--- src/rtl/l1_arbiter.sv ---
// Round-robin arbiter merging icache fills and dcache fills/writebacks onto one L2 port.
// One transaction in flight; address/data latched at grant; response pulse one cycle after l2_resp.
module l1_arbiter #(
    parameter int ADDR_WIDTH = 16,
    parameter int LINE_WIDTH = 128
) (
    input  logic                  clk,
    input  logic                  rst_n,
    input  logic                  i_read,
    input  logic [ADDR_WIDTH-1:0] i_addr,
    output logic [LINE_WIDTH-1:0] i_rdata,
    output logic                  i_resp,
    input  logic                  d_read,
    input  logic                  d_write,
    input  logic [ADDR_WIDTH-1:0] d_addr,
    input  logic [LINE_WIDTH-1:0] d_wdata,
    output logic [LINE_WIDTH-1:0] d_rdata,
    output logic                  d_resp,
    output logic                  l2_read,
    output logic                  l2_write,
    output logic [ADDR_WIDTH-1:0] l2_addr,
    output logic [LINE_WIDTH-1:0] l2_wdata,
    input  logic [LINE_WIDTH-1:0] l2_rdata,
    input  logic                  l2_resp
);

    typedef enum logic [2:0] {IDLE, SERVE_I, SERVE_D, RESP_I, RESP_D} state_t;

    state_t                state_q, state_d;
    logic                  last_d_q, last_d_d;
    logic                  d_wr_q, d_wr_d;
    logic [ADDR_WIDTH-1:0] l2_addr_q, l2_addr_d;
    logic [LINE_WIDTH-1:0] l2_wdata_q, l2_wdata_d;
    logic [LINE_WIDTH-1:0] i_rdata_q, i_rdata_d;
    logic [LINE_WIDTH-1:0] d_rdata_q, d_rdata_d;
    logic                  d_pend;

    always_ff @(posedge clk or negedge rst_n) begin
        if (!rst_n) begin
            state_q    <= IDLE;
            last_d_q   <= 1'b0;
            d_wr_q     <= 1'b0;
            l2_addr_q  <= '0;
            l2_wdata_q <= '0;
            i_rdata_q  <= '0;
            d_rdata_q  <= '0;
        end else begin
            state_q    <= state_d;
            last_d_q   <= last_d_d;
            d_wr_q     <= d_wr_d;
            l2_addr_q  <= l2_addr_d;
            l2_wdata_q <= l2_wdata_d;
            i_rdata_q  <= i_rdata_d;
            d_rdata_q  <= d_rdata_d;
        end
    end

    always_comb begin
        state_d    = state_q;
        last_d_d   = last_d_q;
        d_wr_d     = d_wr_q;
        l2_addr_d  = l2_addr_q;
        l2_wdata_d = l2_wdata_q;
        i_rdata_d  = i_rdata_q;
        d_rdata_d  = d_rdata_q;
        d_pend     = d_read | d_write;
        case (state_q)
            IDLE: begin
                // On a tie the icache wins only if the dcache had the previous grant.
                if (i_read && (!d_pend || last_d_q)) begin
                    state_d   = SERVE_I;
                    last_d_d  = 1'b0;
                    l2_addr_d = i_addr;
                end else if (d_pend) begin
                    state_d    = SERVE_D;
                    last_d_d   = 1'b1;
                    l2_addr_d  = d_addr;
                    l2_wdata_d = d_wdata;
                    d_wr_d     = d_write;
                end
            end
            SERVE_I: begin
                if (l2_resp) begin
                    i_rdata_d = l2_rdata;
                    state_d   = RESP_I;
                end
            end
            SERVE_D: begin
                if (l2_resp) begin
                    if (!d_wr_q) begin
                        d_rdata_d = l2_rdata;
                    end
                    state_d = RESP_D;
                end
            end
            RESP_I:  state_d = IDLE;
            RESP_D:  state_d = IDLE;
            default: state_d = IDLE;
        endcase
    end

    assign l2_read  = (state_q == SERVE_I) || ((state_q == SERVE_D) && !d_wr_q);
    assign l2_write = (state_q == SERVE_D) && d_wr_q;
    assign l2_addr  = l2_addr_q;
    assign l2_wdata = l2_wdata_q;
    assign i_rdata  = i_rdata_q;
    assign d_rdata  = d_rdata_q;
    assign i_resp   = (state_q == RESP_I);
    assign d_resp   = (state_q == RESP_D);

endmodule

--- config.mk ---
export PLATFORM = ihp-sg13g2
export DESIGN_NAME = l1_arbiter
export DESIGN_NICKNAME = d
export VERILOG_FILES = /design/src/rtl/l1_arbiter.sv
export SDC_FILE = /design/constraint.sdc
export NUM_CORES = 1
export LEC_CHECK = 0
export ABC_CLOCK_PERIOD_IN_PS = 2800
export BUFFER_PORTS_ARGS = -buffer_cell sg13g2_buf_1
export CAP_MARGIN = 20
export CORE_UTILIZATION = 53
export DETAILED_ROUTE_END_ITERATION = 12
export GPL_ROUTABILITY_DRIVEN = 1
export PLACE_DENSITY = 0.88
export SETUP_SLACK_MARGIN = 0.05
export SLEW_MARGIN = 0
export SYNTH_ARGS = -nofsm -noshare
export SYNTH_HDL_FRONTEND = slang
export SYNTH_SLANG_ARGS = --single-unit
--- constraint.sdc ---
create_clock -name clk -period 2.8 [get_ports clk]
set_input_delay 0.56 -clock clk [delete_from_list [all_inputs] [get_ports clk]]
set_output_delay 0.56 -clock clk [all_outputs]
set_load 0.01 [all_outputs]
### Word-level counts from Yosys, hierarchy flattened

Cells that the tools add are included.

* register bits: 405
* latch bits: 0
* bits in writable memories: 0
* memory bits (read-only): 0
* output and inout port bits: 404
* word-level logic and storage cells: 40
* memories: 0

* $add $sub $neg: 0
* multiply operators: 0
* div/mod/pow operators: 0
* order comparisons: 0
* equal/unequal tests: 7
* shift-type cells: 0
* muxes and demuxes: 9
* bitwise logic cells: 3
* reductions and logical operators: 14

Operators by type and width (count)
* 2-to-1 mux 16 bit: 2
* 2-to-1 mux 3 bit: 4
* one-hot mux 3 bit (3 select lines): 1
* AND reduction 3 bit: 3
* equality test 3 x 2 -> 1 bit, second input constant: 2
* != test 2 bit, second input constant: 2
* AND reduction 2 bit: 2
* equality test 3 x 1 -> 1 bit, second input constant: 1
* equality test 3 bit, second input constant: 1
* logical AND 1 bit: 3
* zero test 3 bit: 1
* != test 3 bit, second input constant: 1
* zero test 1 bit: 2
* logical OR 1 bit: 2
* 2-to-1 mux 1 bit: 2
* NOT 1 bit: 2
* nonzero test 2 bit: 1
* bitwise OR 1 bit: 1

### Longest topological paths before layout

Gate-level depths: netlist of the first run.

* depth after elaboration: 6
* gate-level depth with buffers: 8
* gate-level depth less buffers: 4

### Least setup slack after synthesis of the first run

OpenSTA, ideal clock, no wires.

* path kind: input port to flip-flop
* start point: input port d_read
* end point: register l2_addr_q[10], in the netlist l2_addr[10]
* arrival time: 1.278 ns
* required time: 2.678 ns
* path slack: 1.400 ns
* stages on the path: 6
* cells stage by stage: nor2_1 -> o21ai_1 -> buf_4 -> buf_2 -> mux2_1 -> mux2_1

* word-level cells in the longest chain between the ends: 6
* elaborated cells on any way between the ends: 7

Ends and longest elaborated chain
* start: declaration: RTL line 13 `input logic d_read,`
* bitwise OR 1 bit (*): RTL line 66 `d_pend = d_read | d_write;`
* zero test 1 bit: RTL line 70 `if (i_read && (!d_pend || last_d_q)) begin`
* logical OR 1 bit: RTL line 70
* logical AND 1 bit: RTL line 70
* nonzero test 2 bit (no source line)
* AND reduction 2 bit (no source line)
* end signal: assignment: RTL line 51 `l2_addr_q <= l2_addr_d;`
* end: declaration: RTL line 32 `logic [ADDR_WIDTH-1:0] l2_addr_q, l2_addr_d;`

Every way passes the cells marked *; elsewhere a longest branch is shown, timed or not.
A chain may end at the register's enable or synchronous reset.

### Final worst setup path of the first run

* start point: register state_q[1]
* end point: register l2_wdata_q[91], in the netlist l2_wdata[91]

* word-level cells in the longest chain between the ends: 2

Ends and longest elaborated chain
* start: declaration: RTL line 29 `state_t state_q, state_d;`
* start signal: assignment: RTL line 48 `state_q <= state_d;`
* zero test 3 bit: RTL line 67 `case (state_q)`
* AND reduction 3 bit (no source line)
* end signal: assignment: RTL line 52 `l2_wdata_q <= l2_wdata_d;`
* end: declaration: RTL line 33 `logic [LINE_WIDTH-1:0] l2_wdata_q, l2_wdata_d;`

No other way between the ends.

==> results of run 1 <==
==> synthesized netlist by cell type, types with 2 or more instances <==
| cell | instances |
|---|---|
| nor2_1 | 2 |
| buf_4 | 5 |
| nor3_2 | 3 |
| dfrbpq_1 | 405 |
| o21ai_1 | 4 |
| or2_1 | 2 |
| inv_1 | 4 |
| mux2_1 | 416 |
| buf_8 | 16 |
| nor3_1 | 3 |
| buf_2 | 15 |
| buf_16 | 15 |
| and3_1 | 2 |
| a21oi_1 | 4 |
| nand3_1 | 3 |
| and2_1 | 2 |
==> worst register-to-register path: stages (launching register included) <==
cell      delay, ns
dfrbpq_1       0.18
buf_1          0.15
nor3_2         0.19
nand3_1        0.39
buf_1          0.27
buf_1          0.23
mux2_1         0.18
==> worst max-delay path by stage <==
stage / slack, ns / from / endpoint
global placement: 0.87 / d_read / l2_wdata[115]$_DFFE_PN0P_
global route: 0.92 / state_q[1]$_DFFE_PN0P_ / l2_wdata[115]$_DFFE_PN0P_
floorplan: 1.40 / d_read / l2_addr[10]$_DFFE_PN0P_
CTS: 1.04 / state_q[1]$_DFFE_PN0P_ / l2_wdata[91]$_DFFE_PN0P_
detailed placement: 0.78 / d_read / l2_wdata[115]$_DFFE_PN0P_
finish: 1.08 / state_q[1]$_DFFE_PN0P_ / l2_wdata[91]$_DFFE_PN0P_
==> per-stage QoR <==
stage	hold WS, ns	util [%]	instances	area, sq um	total power [W]
floorplan	0.272	-	904	29000	0.0163
global placement	0.282	62.9	1696	33800	0.0185
detailed placement	0.289	62.9	1696	33800	0.0187
CTS	0.297	68.0	1762	36600	0.0236
global route	0.319	68.0	1762	36600	0.0244
finish	0.295	68.0	1762	36600	0.0236
==> report_power, final <==
| part | total, W | switching (W) | internal, W |
|---|---|---|---|
| clock network | 0.00479 | 0.00164 | 0.00315 |
| logic | 0.00579 | 0.00278 | 0.00301 |
| registers | 0.0131 | 0.00122 | 0.0119 |
| total | 0.0236 | 0.00564 | 0.0180 |
==> state kept, by name (all words and copies together), names as in the netlist <==
signal / count
l2_wdata: 128
d_wr_q: 1
i_rdata: 128
l2_addr: 16
state_q: 3
d_rdata: 128
last_d_q: 1
==> kinds of logic (layout without fill, tap and decap cells) <==
family	count (synthesis)	count (layout)	share of synthesized area, %
AO/OA/AOI/OAI	8	8	0.251
AND/OR/NAND/NOR	20	20	0.727
multiplexers	416	416	26.1
buffers and inverters	55	913	4.45
flip-flops	405	405	68.5
==> area by class of cell <==
class | count | share of cell area, %
Sequential cell | 405 | 54.2
Multi-Input combinational cell | 444 | 21.4
Timing Repair Buffer | 843 | 16.8
Clock buffer | 66 | 7.58
Inverter | 4 | 0.0595
==> layer usage <==
metal   vias up  wire [microns]
Metal4        0            1450
Metal3      232           34900
Metal1     5275               -
Metal5        -               0
Metal2     5237           36900
==> impl_metrics.toml, run 1 <==
[die]
die_h_microns = 269
core.rowCount = 61
n_tap_cell = 0
die-area_sq_um = 72200
core-area_sq_um = 53800
pin_count = 698
die_width_microns = 269
start_util_pct = 53.8

[worst_setup_path]
crit_family = "buffers and inverters"
critPathArrivalTime_ns = 1.92
crit_buf_inv = 3
reg2reg_to = "l2_wdata[91]$_DFFE_PN0P_"
crit_cells = 6
crit_path_frequent_cell = "buf_1"
criticalPathCategory = "reg2reg"
r2r_start = "state_q[1]$_DFFE_PN0P_"
rr_worst_depth = 6
worst_path_max_delay_cell = "nand3_1"
worstPathCellList = "buf_1, nor3_2, nand3_1, buf_1, buf_1, mux2_1"
cp_max_fo = 8
cp-start-kind = "flop"
cpPeakStageDelay_ns = 0.39
required_ns = 3.00
cp-end-kind = "flop"
worst-r2r-setup-slack_ns = 1.08

[drt]
vias_per_cell = 6.10
drc = 0
vias = 10700
initialDrtViolationCount = 504
routed_wl_mm = 73.3
detail_route.wl_per_cell_microns = 41.6
first_pass_iters = 4
ant_nets = 0

[layout]
nets = 2052
layout_commonest_cell = "buf_1"
multi_input_area_sq_um = 7830
fill_cells = 2075
area_growth_pct = 26.4
mostFrequentLayoutCells = "836 x buf_1, 416 x mux2_1, 405 x dfrbpq_1"
seq_area_sq_um = 19800
post_route_cells_drive_above_1_share_pct = 4.31
antenna_cells = 0

[clocking]
post-cts-setup-buffers = 0
cts_tree = "built"
clk_latency_ns = 0.33
clk_pin_slew_worst_paths_ns = 0.03
cts_made_buffers = 60
cts_sinks = 405
cts.repair.resized = 0
cts.path.max_buffers = 3
root_buffer = "buf_8"
ctsHoldBuffers = 0
htreeDepth = 3

[placement]
gp_congestion = 0.664
portBuffers = 697
dpl.hpwl_mm = 57.9
place_ws_ns = 0.781

[sta]
fin_tns_setup_ns = 0
finalMaxSlewViolations = 0
post-route-period-util_pct = 61.4
worst_slack_ns = 1.08
hold_viol_final = 0
worst_slew_pin_slew_ns = 0.491
skew_ns = 0.0145
fmax_mhz = 581
slew_headroom_pct = 80.4
drv_fanout = 0
finalCriticalPeriod_ns = 1.72
grt_setup_unrepaired = "false"
setup_viol = 0

[pwr]
p_leak_nw = 1410
ir_worst_vdd_mv = 8.53
power.density_nw_per_um2 = 646

[logic_synthesis]
synthTopCellsByArea = "dfrbpq_1 69%, mux2_1 26%, buf_16 2.3%"
synth_nets = 1198
ys_seq_area_share_pct = 68.5
synth_top_area_share_pct = 68.5
ys.flop_type = "dfrbpq_1"
synth.largest_area_cell = "dfrbpq_1"
synth_cell_types = 19
syn_avg_cell_area_sq_um = 32.0
yosysWarnings = 1
synthCells = 904
ys_ff_latch = 405
synth_area_sq_um = 29000

[run]
max_cap_viol_count = 0

[global_route]
grt_start_max_net_pins = 9
grt_overflow = 0
grt_usage_pct = 12.8
metal4_usage_pct = 0.113
use_metal2_pct = 30.6
grt.busiest_layer = "Metal2"
antenna_found_initial = 0
use_metal3_pct = 21.5
grt_pass1_wl_mm = 104
grt_pass1_vias = 11700

[worst_hold_path]
hp-class = "reg2reg"
hold_end = "last_d_q$_DFFE_PN0P_"
hold_depth = 2
hp-start = "last_d_q$_DFFE_PN0P_"

[run_status]
outcome = "finished, final reports clean"
(Power assumes the default switching activity.)
==> inputs of run 2 (changes only) <==
ABC_CLOCK_PERIOD_IN_PS = 1650   (was 2800)
CORE_UTILIZATION = 49   (was 53)
PLACE_DENSITY = 0.82   (was 0.88)
clock period = 1.65 ns   (was 2.8 ns; I/O delays follow)
==> run 2 against run 1 <==
Compared with the run above:
- utilization fell by 3.9 points
- die area rose by 7.1%
- first-iteration DRC count rose by 3.2%
- final cell count rose by 1.2%
- global-route usage fell by 1.4 points
- cell area rose by 1.2%
- sequential share of layout area fell by 0.64 points
- clock skew rose by 0.0033 ns
- critical path depth rose by 1
- clock power rose by 69%
- worst hold slack got worse by 0.10 ns
- register-to-register slack got worse by 0.89 ns
- critical path type unchanged
==> impl_metrics.toml, run 2 (synthesis results as in run 1) <==
[run_status]
outcome = "finished, final reports clean"

[worst_hold_path]
hold_end = "l2_wdata[54]$_DFFE_PN0P_"
hp-start = "d_wdata[54]"
hp-class = "in2reg"
hold_depth = 2

[sta]
post-route-period-util_pct = 88.7
hold_viol_final = 0
finalCriticalPeriod_ns = 1.46
fin_tns_setup_ns = 0
worst_slack_ns = 0.186
grt_setup_unrepaired = "true"
drv_fanout = 0
setup_viol = 0
skew_ns = 0.0178
finalMaxSlewViolations = 0
slew_headroom_pct = 89.9
whs_ns = 0.192
fmax_mhz = 683
worst_slew_pin_slew_ns = 0.254

[clocking]
cts.path.max_buffers = 3
htreeDepth = 3
clk_latency_ns = 0.33
cts_tree = "built"
cts_sinks = 405
root_buffer = "buf_8"
clk_pin_slew_worst_paths_ns = 0.03
cts_made_buffers = 60

[worst_setup_path]
crit_cells = 7
crit_family = "buffers and inverters"
r2r_start = "state_q[1]$_DFFE_PN0P_"
cpPeakStageDelay_ns = 0.24
reg2reg_to = "l2_wdata[43]$_DFFE_PN0P_"
cp_max_fo = 8
cp-end-kind = "flop"
cp-start-kind = "flop"
crit_buf_inv = 4
worstPathCellList = "buf_1, nor3_2, nand3_1, buf_4, buf_4, buf_2, mux2_1"
criticalPathCategory = "reg2reg"
crit_path_frequent_cell = "buf_4"
critPathArrivalTime_ns = 1.66
rr_worst_depth = 7
required_ns = 1.85
worst_path_max_delay_cell = "nand3_1"
worst-r2r-setup-slack_ns = 0.19

[pwr]
switchingPower_w = 0.00937
clkPwrFrac_pct = 20.2
power.density_nw_per_um2 = 1080
p_leak_nw = 1620
intPower_w = 0.0307
ir_worst_vdd_mv = 14.6
switching_share_pct = 23.4
combPwrFrac_pct = 24.6
p_seq_share_pct = 55.2

[die]
die_h_microns = 278
start_util_pct = 50.2
n_tap_cell = 0
die_width_microns = 278
core-area_sq_um = 57700
pin_count = 698
core.rowCount = 63
die-area_sq_um = 77300

[drt]
ant_nets = 0
vias_per_cell = 5.88
drc = 0
vias = 10500
initialDrtViolationCount = 520
detail_route.wl_per_cell_microns = 39.6
first_pass_iters = 4
routed_wl_mm = 70.6

[placement]
place_area_sq_um = 34200
dpl.hpwl_mm = 58.2
portBuffers = 697
place_ws_ns = 0.0246
gp_congestion = 0.655

[global_route]
grt_pass1_wl_mm = 101
grt_usage_pct = 11.5
grt_pass1_vias = 11900
grt_start_max_net_pins = 9
antenna_found_initial = 1
grt_overflow = 0

[layout]
layout_commonest_cell = "buf_1"
antenna_cells = 0
post_route_cells_drive_above_1_share_pct = 6.95
mostFrequentLayoutCells = "809 x buf_1, 416 x mux2_1, 405 x dfrbpq_1"
nets = 2073
fin_area_sq_um = 37000
area_growth_pct = 27.9
fin_util_pct = 64.2
fill_cells = 2470

[run]
max_cap_viol_count = 0
-- run 2: cell type report --
class / instances / area, sq um / area share [%]
flip-flops and latches: 405 / 19800 / 53.6
clock buffers: 66 / 2780 / 7.50
repair buffers: 864 / 6570 / 17.7
multi-input cells: 444 / 7830 / 21.1
inverters: 4 / 21.8 / 0.0588
-- run 2: timing repair --
item                                    in CTS  in global routing
hold buffers                                 0                  0
gates resized for setup                      0                 11
endpoints found under the setup margin       0                 88
setup buffers                                0                  2
-- run 2: power groups by stage --
stage | registers (W) | clock network, W | logic (W)
after floorplan | 0.0225 | 0 | 0.00522
after global placement | 0.0221 | 0 | 0.00957
after detailed placement | 0.0221 | 0 | 0.00984
after CTS | 0.0221 | 0.00813 | 0.00989
after global routing | 0.0225 | 0.00850 | 0.0106
final | 0.0221 | 0.00810 | 0.00986
-- run 2: worst max-delay path by stage --
stage,slack (ns),to,startpoint
CTS,0.05,l2_wdata[43]$_DFFE_PN0P_,state_q[1]$_DFFE_PN0P_
global route,0.04,l2_wdata[43]$_DFFE_PN0P_,state_q[1]$_DFFE_PN0P_
detailed placement,0.02,l2_wdata[48]$_DFFE_PN0P_,d_read
finish,0.19,l2_wdata[43]$_DFFE_PN0P_,state_q[1]$_DFFE_PN0P_
floorplan,0.48,l2_addr[10]$_DFFE_PN0P_,d_read
global placement,0.05,l2_wdata[51]$_DFFE_PN0P_,d_read
-- run 2: metal layers --
metal | vias up | global-route usage (%) | wire length, microns
Metal2 | 5040 | 25.4 | 33800
Metal1 | 5303 | - | -
Metal5 | - | 0 | 0
Metal4 | 0 | 0.122 | 989
Metal3 | 149 | 20.8 | 35800
-- run 2: metrics by stage --
stage,power (W),cells
after detailed placement,0.0319,1715
after global placement,0.0316,1715
final,0.0401,1783
after global routing,0.0416,1783
after CTS,0.0401,1781
after floorplan,0.0277,904
==> inputs of run 3 (changes only) <==
CORE_MARGIN = 25   (was default)
==> run 3 against run 2 <==
Compared with the run above:
- routed wire length rose by 10%
- critical path depth fell by 1
- maximum frequency rose by 2.5%
- critical path type unchanged
- first-iteration DRC count rose by 4.6%
- clock power barely moved
- sequential share of layout area rose by 0.14 points
- highest routed layer unchanged
==> impl_metrics.toml, run 3 (synthesis results as in run 1) <==
[run_status]
outcome = "finished, final reports clean"

[worst_setup_path]
cp-end-kind = "flop"
critPathArrivalTime_ns = 1.62
r2r_start = "state_q[0]$_DFFE_PN0P_"
cpPeakStageDelay_ns = 0.24
criticalPathCategory = "reg2reg"
cp-start-kind = "flop"
crit_start = "state_q[0]$_DFFE_PN0P_"
required_ns = 1.84
worst_path_max_delay_cell = "dfrbpq_1"
worstPathCellList = "nor3_2, nand3_1, buf_4, buf_2, buf_1, mux2_1"
cp_max_fo = 8

[drt]
first_pass_iters = 4
drc = 0
vias = 10600
vias_per_cell = 5.93
routed_wl_mm = 77.7
ant_nets = 0
initialDrtViolationCount = 544
detail_route.wl_per_cell_microns = 43.5

[sta]
finalCriticalPeriod_ns = 1.43
post-route-period-util_pct = 86.6
fmax_mhz = 700
slew_headroom_pct = 89.1
whs_ns = 0.188
fin_tns_setup_ns = 0
skew_ns = 0.0154
grt_setup_unrepaired = "false"
finalMaxSlewViolations = 0
worst_slew_pin_slew_ns = 0.274
setup_viol = 0
hold_viol_final = 0
drv_fanout = 0

[placement]
gp_congestion = 0.669
place_inst = 1721
place_area_sq_um = 34200
dpl.hpwl_mm = 64.4
portBuffers = 697

[global_route]
grt_usage_pct = 11.4
grt_pass1_wl_mm = 107
grt_overflow = 0
antenna_found_initial = 1
grt_pass1_vias = 11900
grt_start_max_net_pins = 9

[die]
start_util_pct = 50.2
die_h_microns = 293
die-area_sq_um = 85900
n_tap_cell = 0
core.rowCount = 63
core-area_sq_um = 57700
die_width_microns = 293
pin_count = 698

[clocking]
htreeDepth = 3
clk_pin_slew_worst_paths_ns = 0.03
cts.repair.resized = 0
ctsHoldBuffers = 0
post-cts-setup-buffers = 0
cts_sinks = 405
root_buffer = "buf_8"
cts_tree = "built"
cts.path.max_buffers = 3
clk_latency_ns = 0.33
cts_made_buffers = 60

[layout]
mostFrequentLayoutCells = "830 x buf_1, 416 x mux2_1, 405 x dfrbpq_1"
antenna_cells = 0
post_route_cells_drive_above_1_share_pct = 5.99
nets = 2077
layout_commonest_cell = "buf_1"
post_layout_nonfiller_instances = 1787
fin_area_sq_um = 36900
area_growth_pct = 27.6

[pwr]
ir_worst_vdd_mv = 15.5
power.density_nw_per_um2 = 1090
finalPower_w = 0.0404
p_leak_nw = 1630

[worst_hold_path]
hp-class = "in2reg"
hp-start = "d_wdata[57]"

[run]
max_cap_viol_count = 0
run 3: cell count changes in the layout (fill, tap and decap cells not counted), sizes merged:
| cell | before | now |
|---|---|---|
| buf | 930 | 934 |
run 3: worst paths after layout:
| path | endpoint | slack [ns] | cells after the start |
|---|---|---|---|
| max | l2_wdata[118]$_DFFE_PN0P_ | 0.22 | 6 |
| min | l2_wdata[57]$_DFFE_PN0P_ | 0.19 | 2 |
| max reg2reg | l2_wdata[118]$_DFFE_PN0P_ | 0.22 | 6 |
| min reg2reg | last_d_q$_DFFE_PN0P_ | 0.31 | 2 |
| max in group asynchronous | i_rdata[73]$_DFFE_PN0P_ | 0.79 | 4 |
| min in group asynchronous | l2_wdata[45]$_DFFE_PN0P_ | 0.42 | 3 |
run 3: area by class of cell:
| type | instances | area [sq um] |
|---|---|---|
| Inverter | 4 | 21.8 |
| Sequential cell | 405 | 19800 |
| Fill cell | 2475 | 20800 |
| Timing Repair Buffer | 868 | 6470 |
| Multi-Input combinational cell | 444 | 7830 |
| Clock buffer | 66 | 2780 |
run 3: per-layer routing:
| metal | wire length (microns) | share of wire, % | vias to the layer above | global-route usage (%) |
|---|---|---|---|---|
| Metal2 | 36400 | 47 | 5161 | 25.0 |
| Metal3 | 40200 | 52 | 126 | 20.8 |
| Metal5 | 0 | 0 | - | 0 |
| Metal1 | - | - | 5316 | - |
| Metal4 | 1160 | 1.5 | 0 | 0.0904 |
run 3: power by group:
group	switching [W]	internal (W)
Clock	0.00278	0.00534
Combinational	0.00507	0.00523
Sequential	0.00184	0.0201
run 3: critical path: cells and delay by family, from the launching register on:
kind          cells  cell delay [ns]
buf+inv           3             0.48
simple gates      2             0.40
mux               1             0.18
flops             1             0.24
run 3: stage by stage:
| step | setup WS, ns | utilization [%] |
|---|---|---|
| after global routing | 0.0592 | 64.0 |
| after detailed placement | 0.0154 | 59.2 |
| after CTS | 0.164 | 64.0 |
| after floorplan | 0.480 | - |
| final | 0.222 | 64.0 |
| after global placement | 0.0198 | 59.2 |
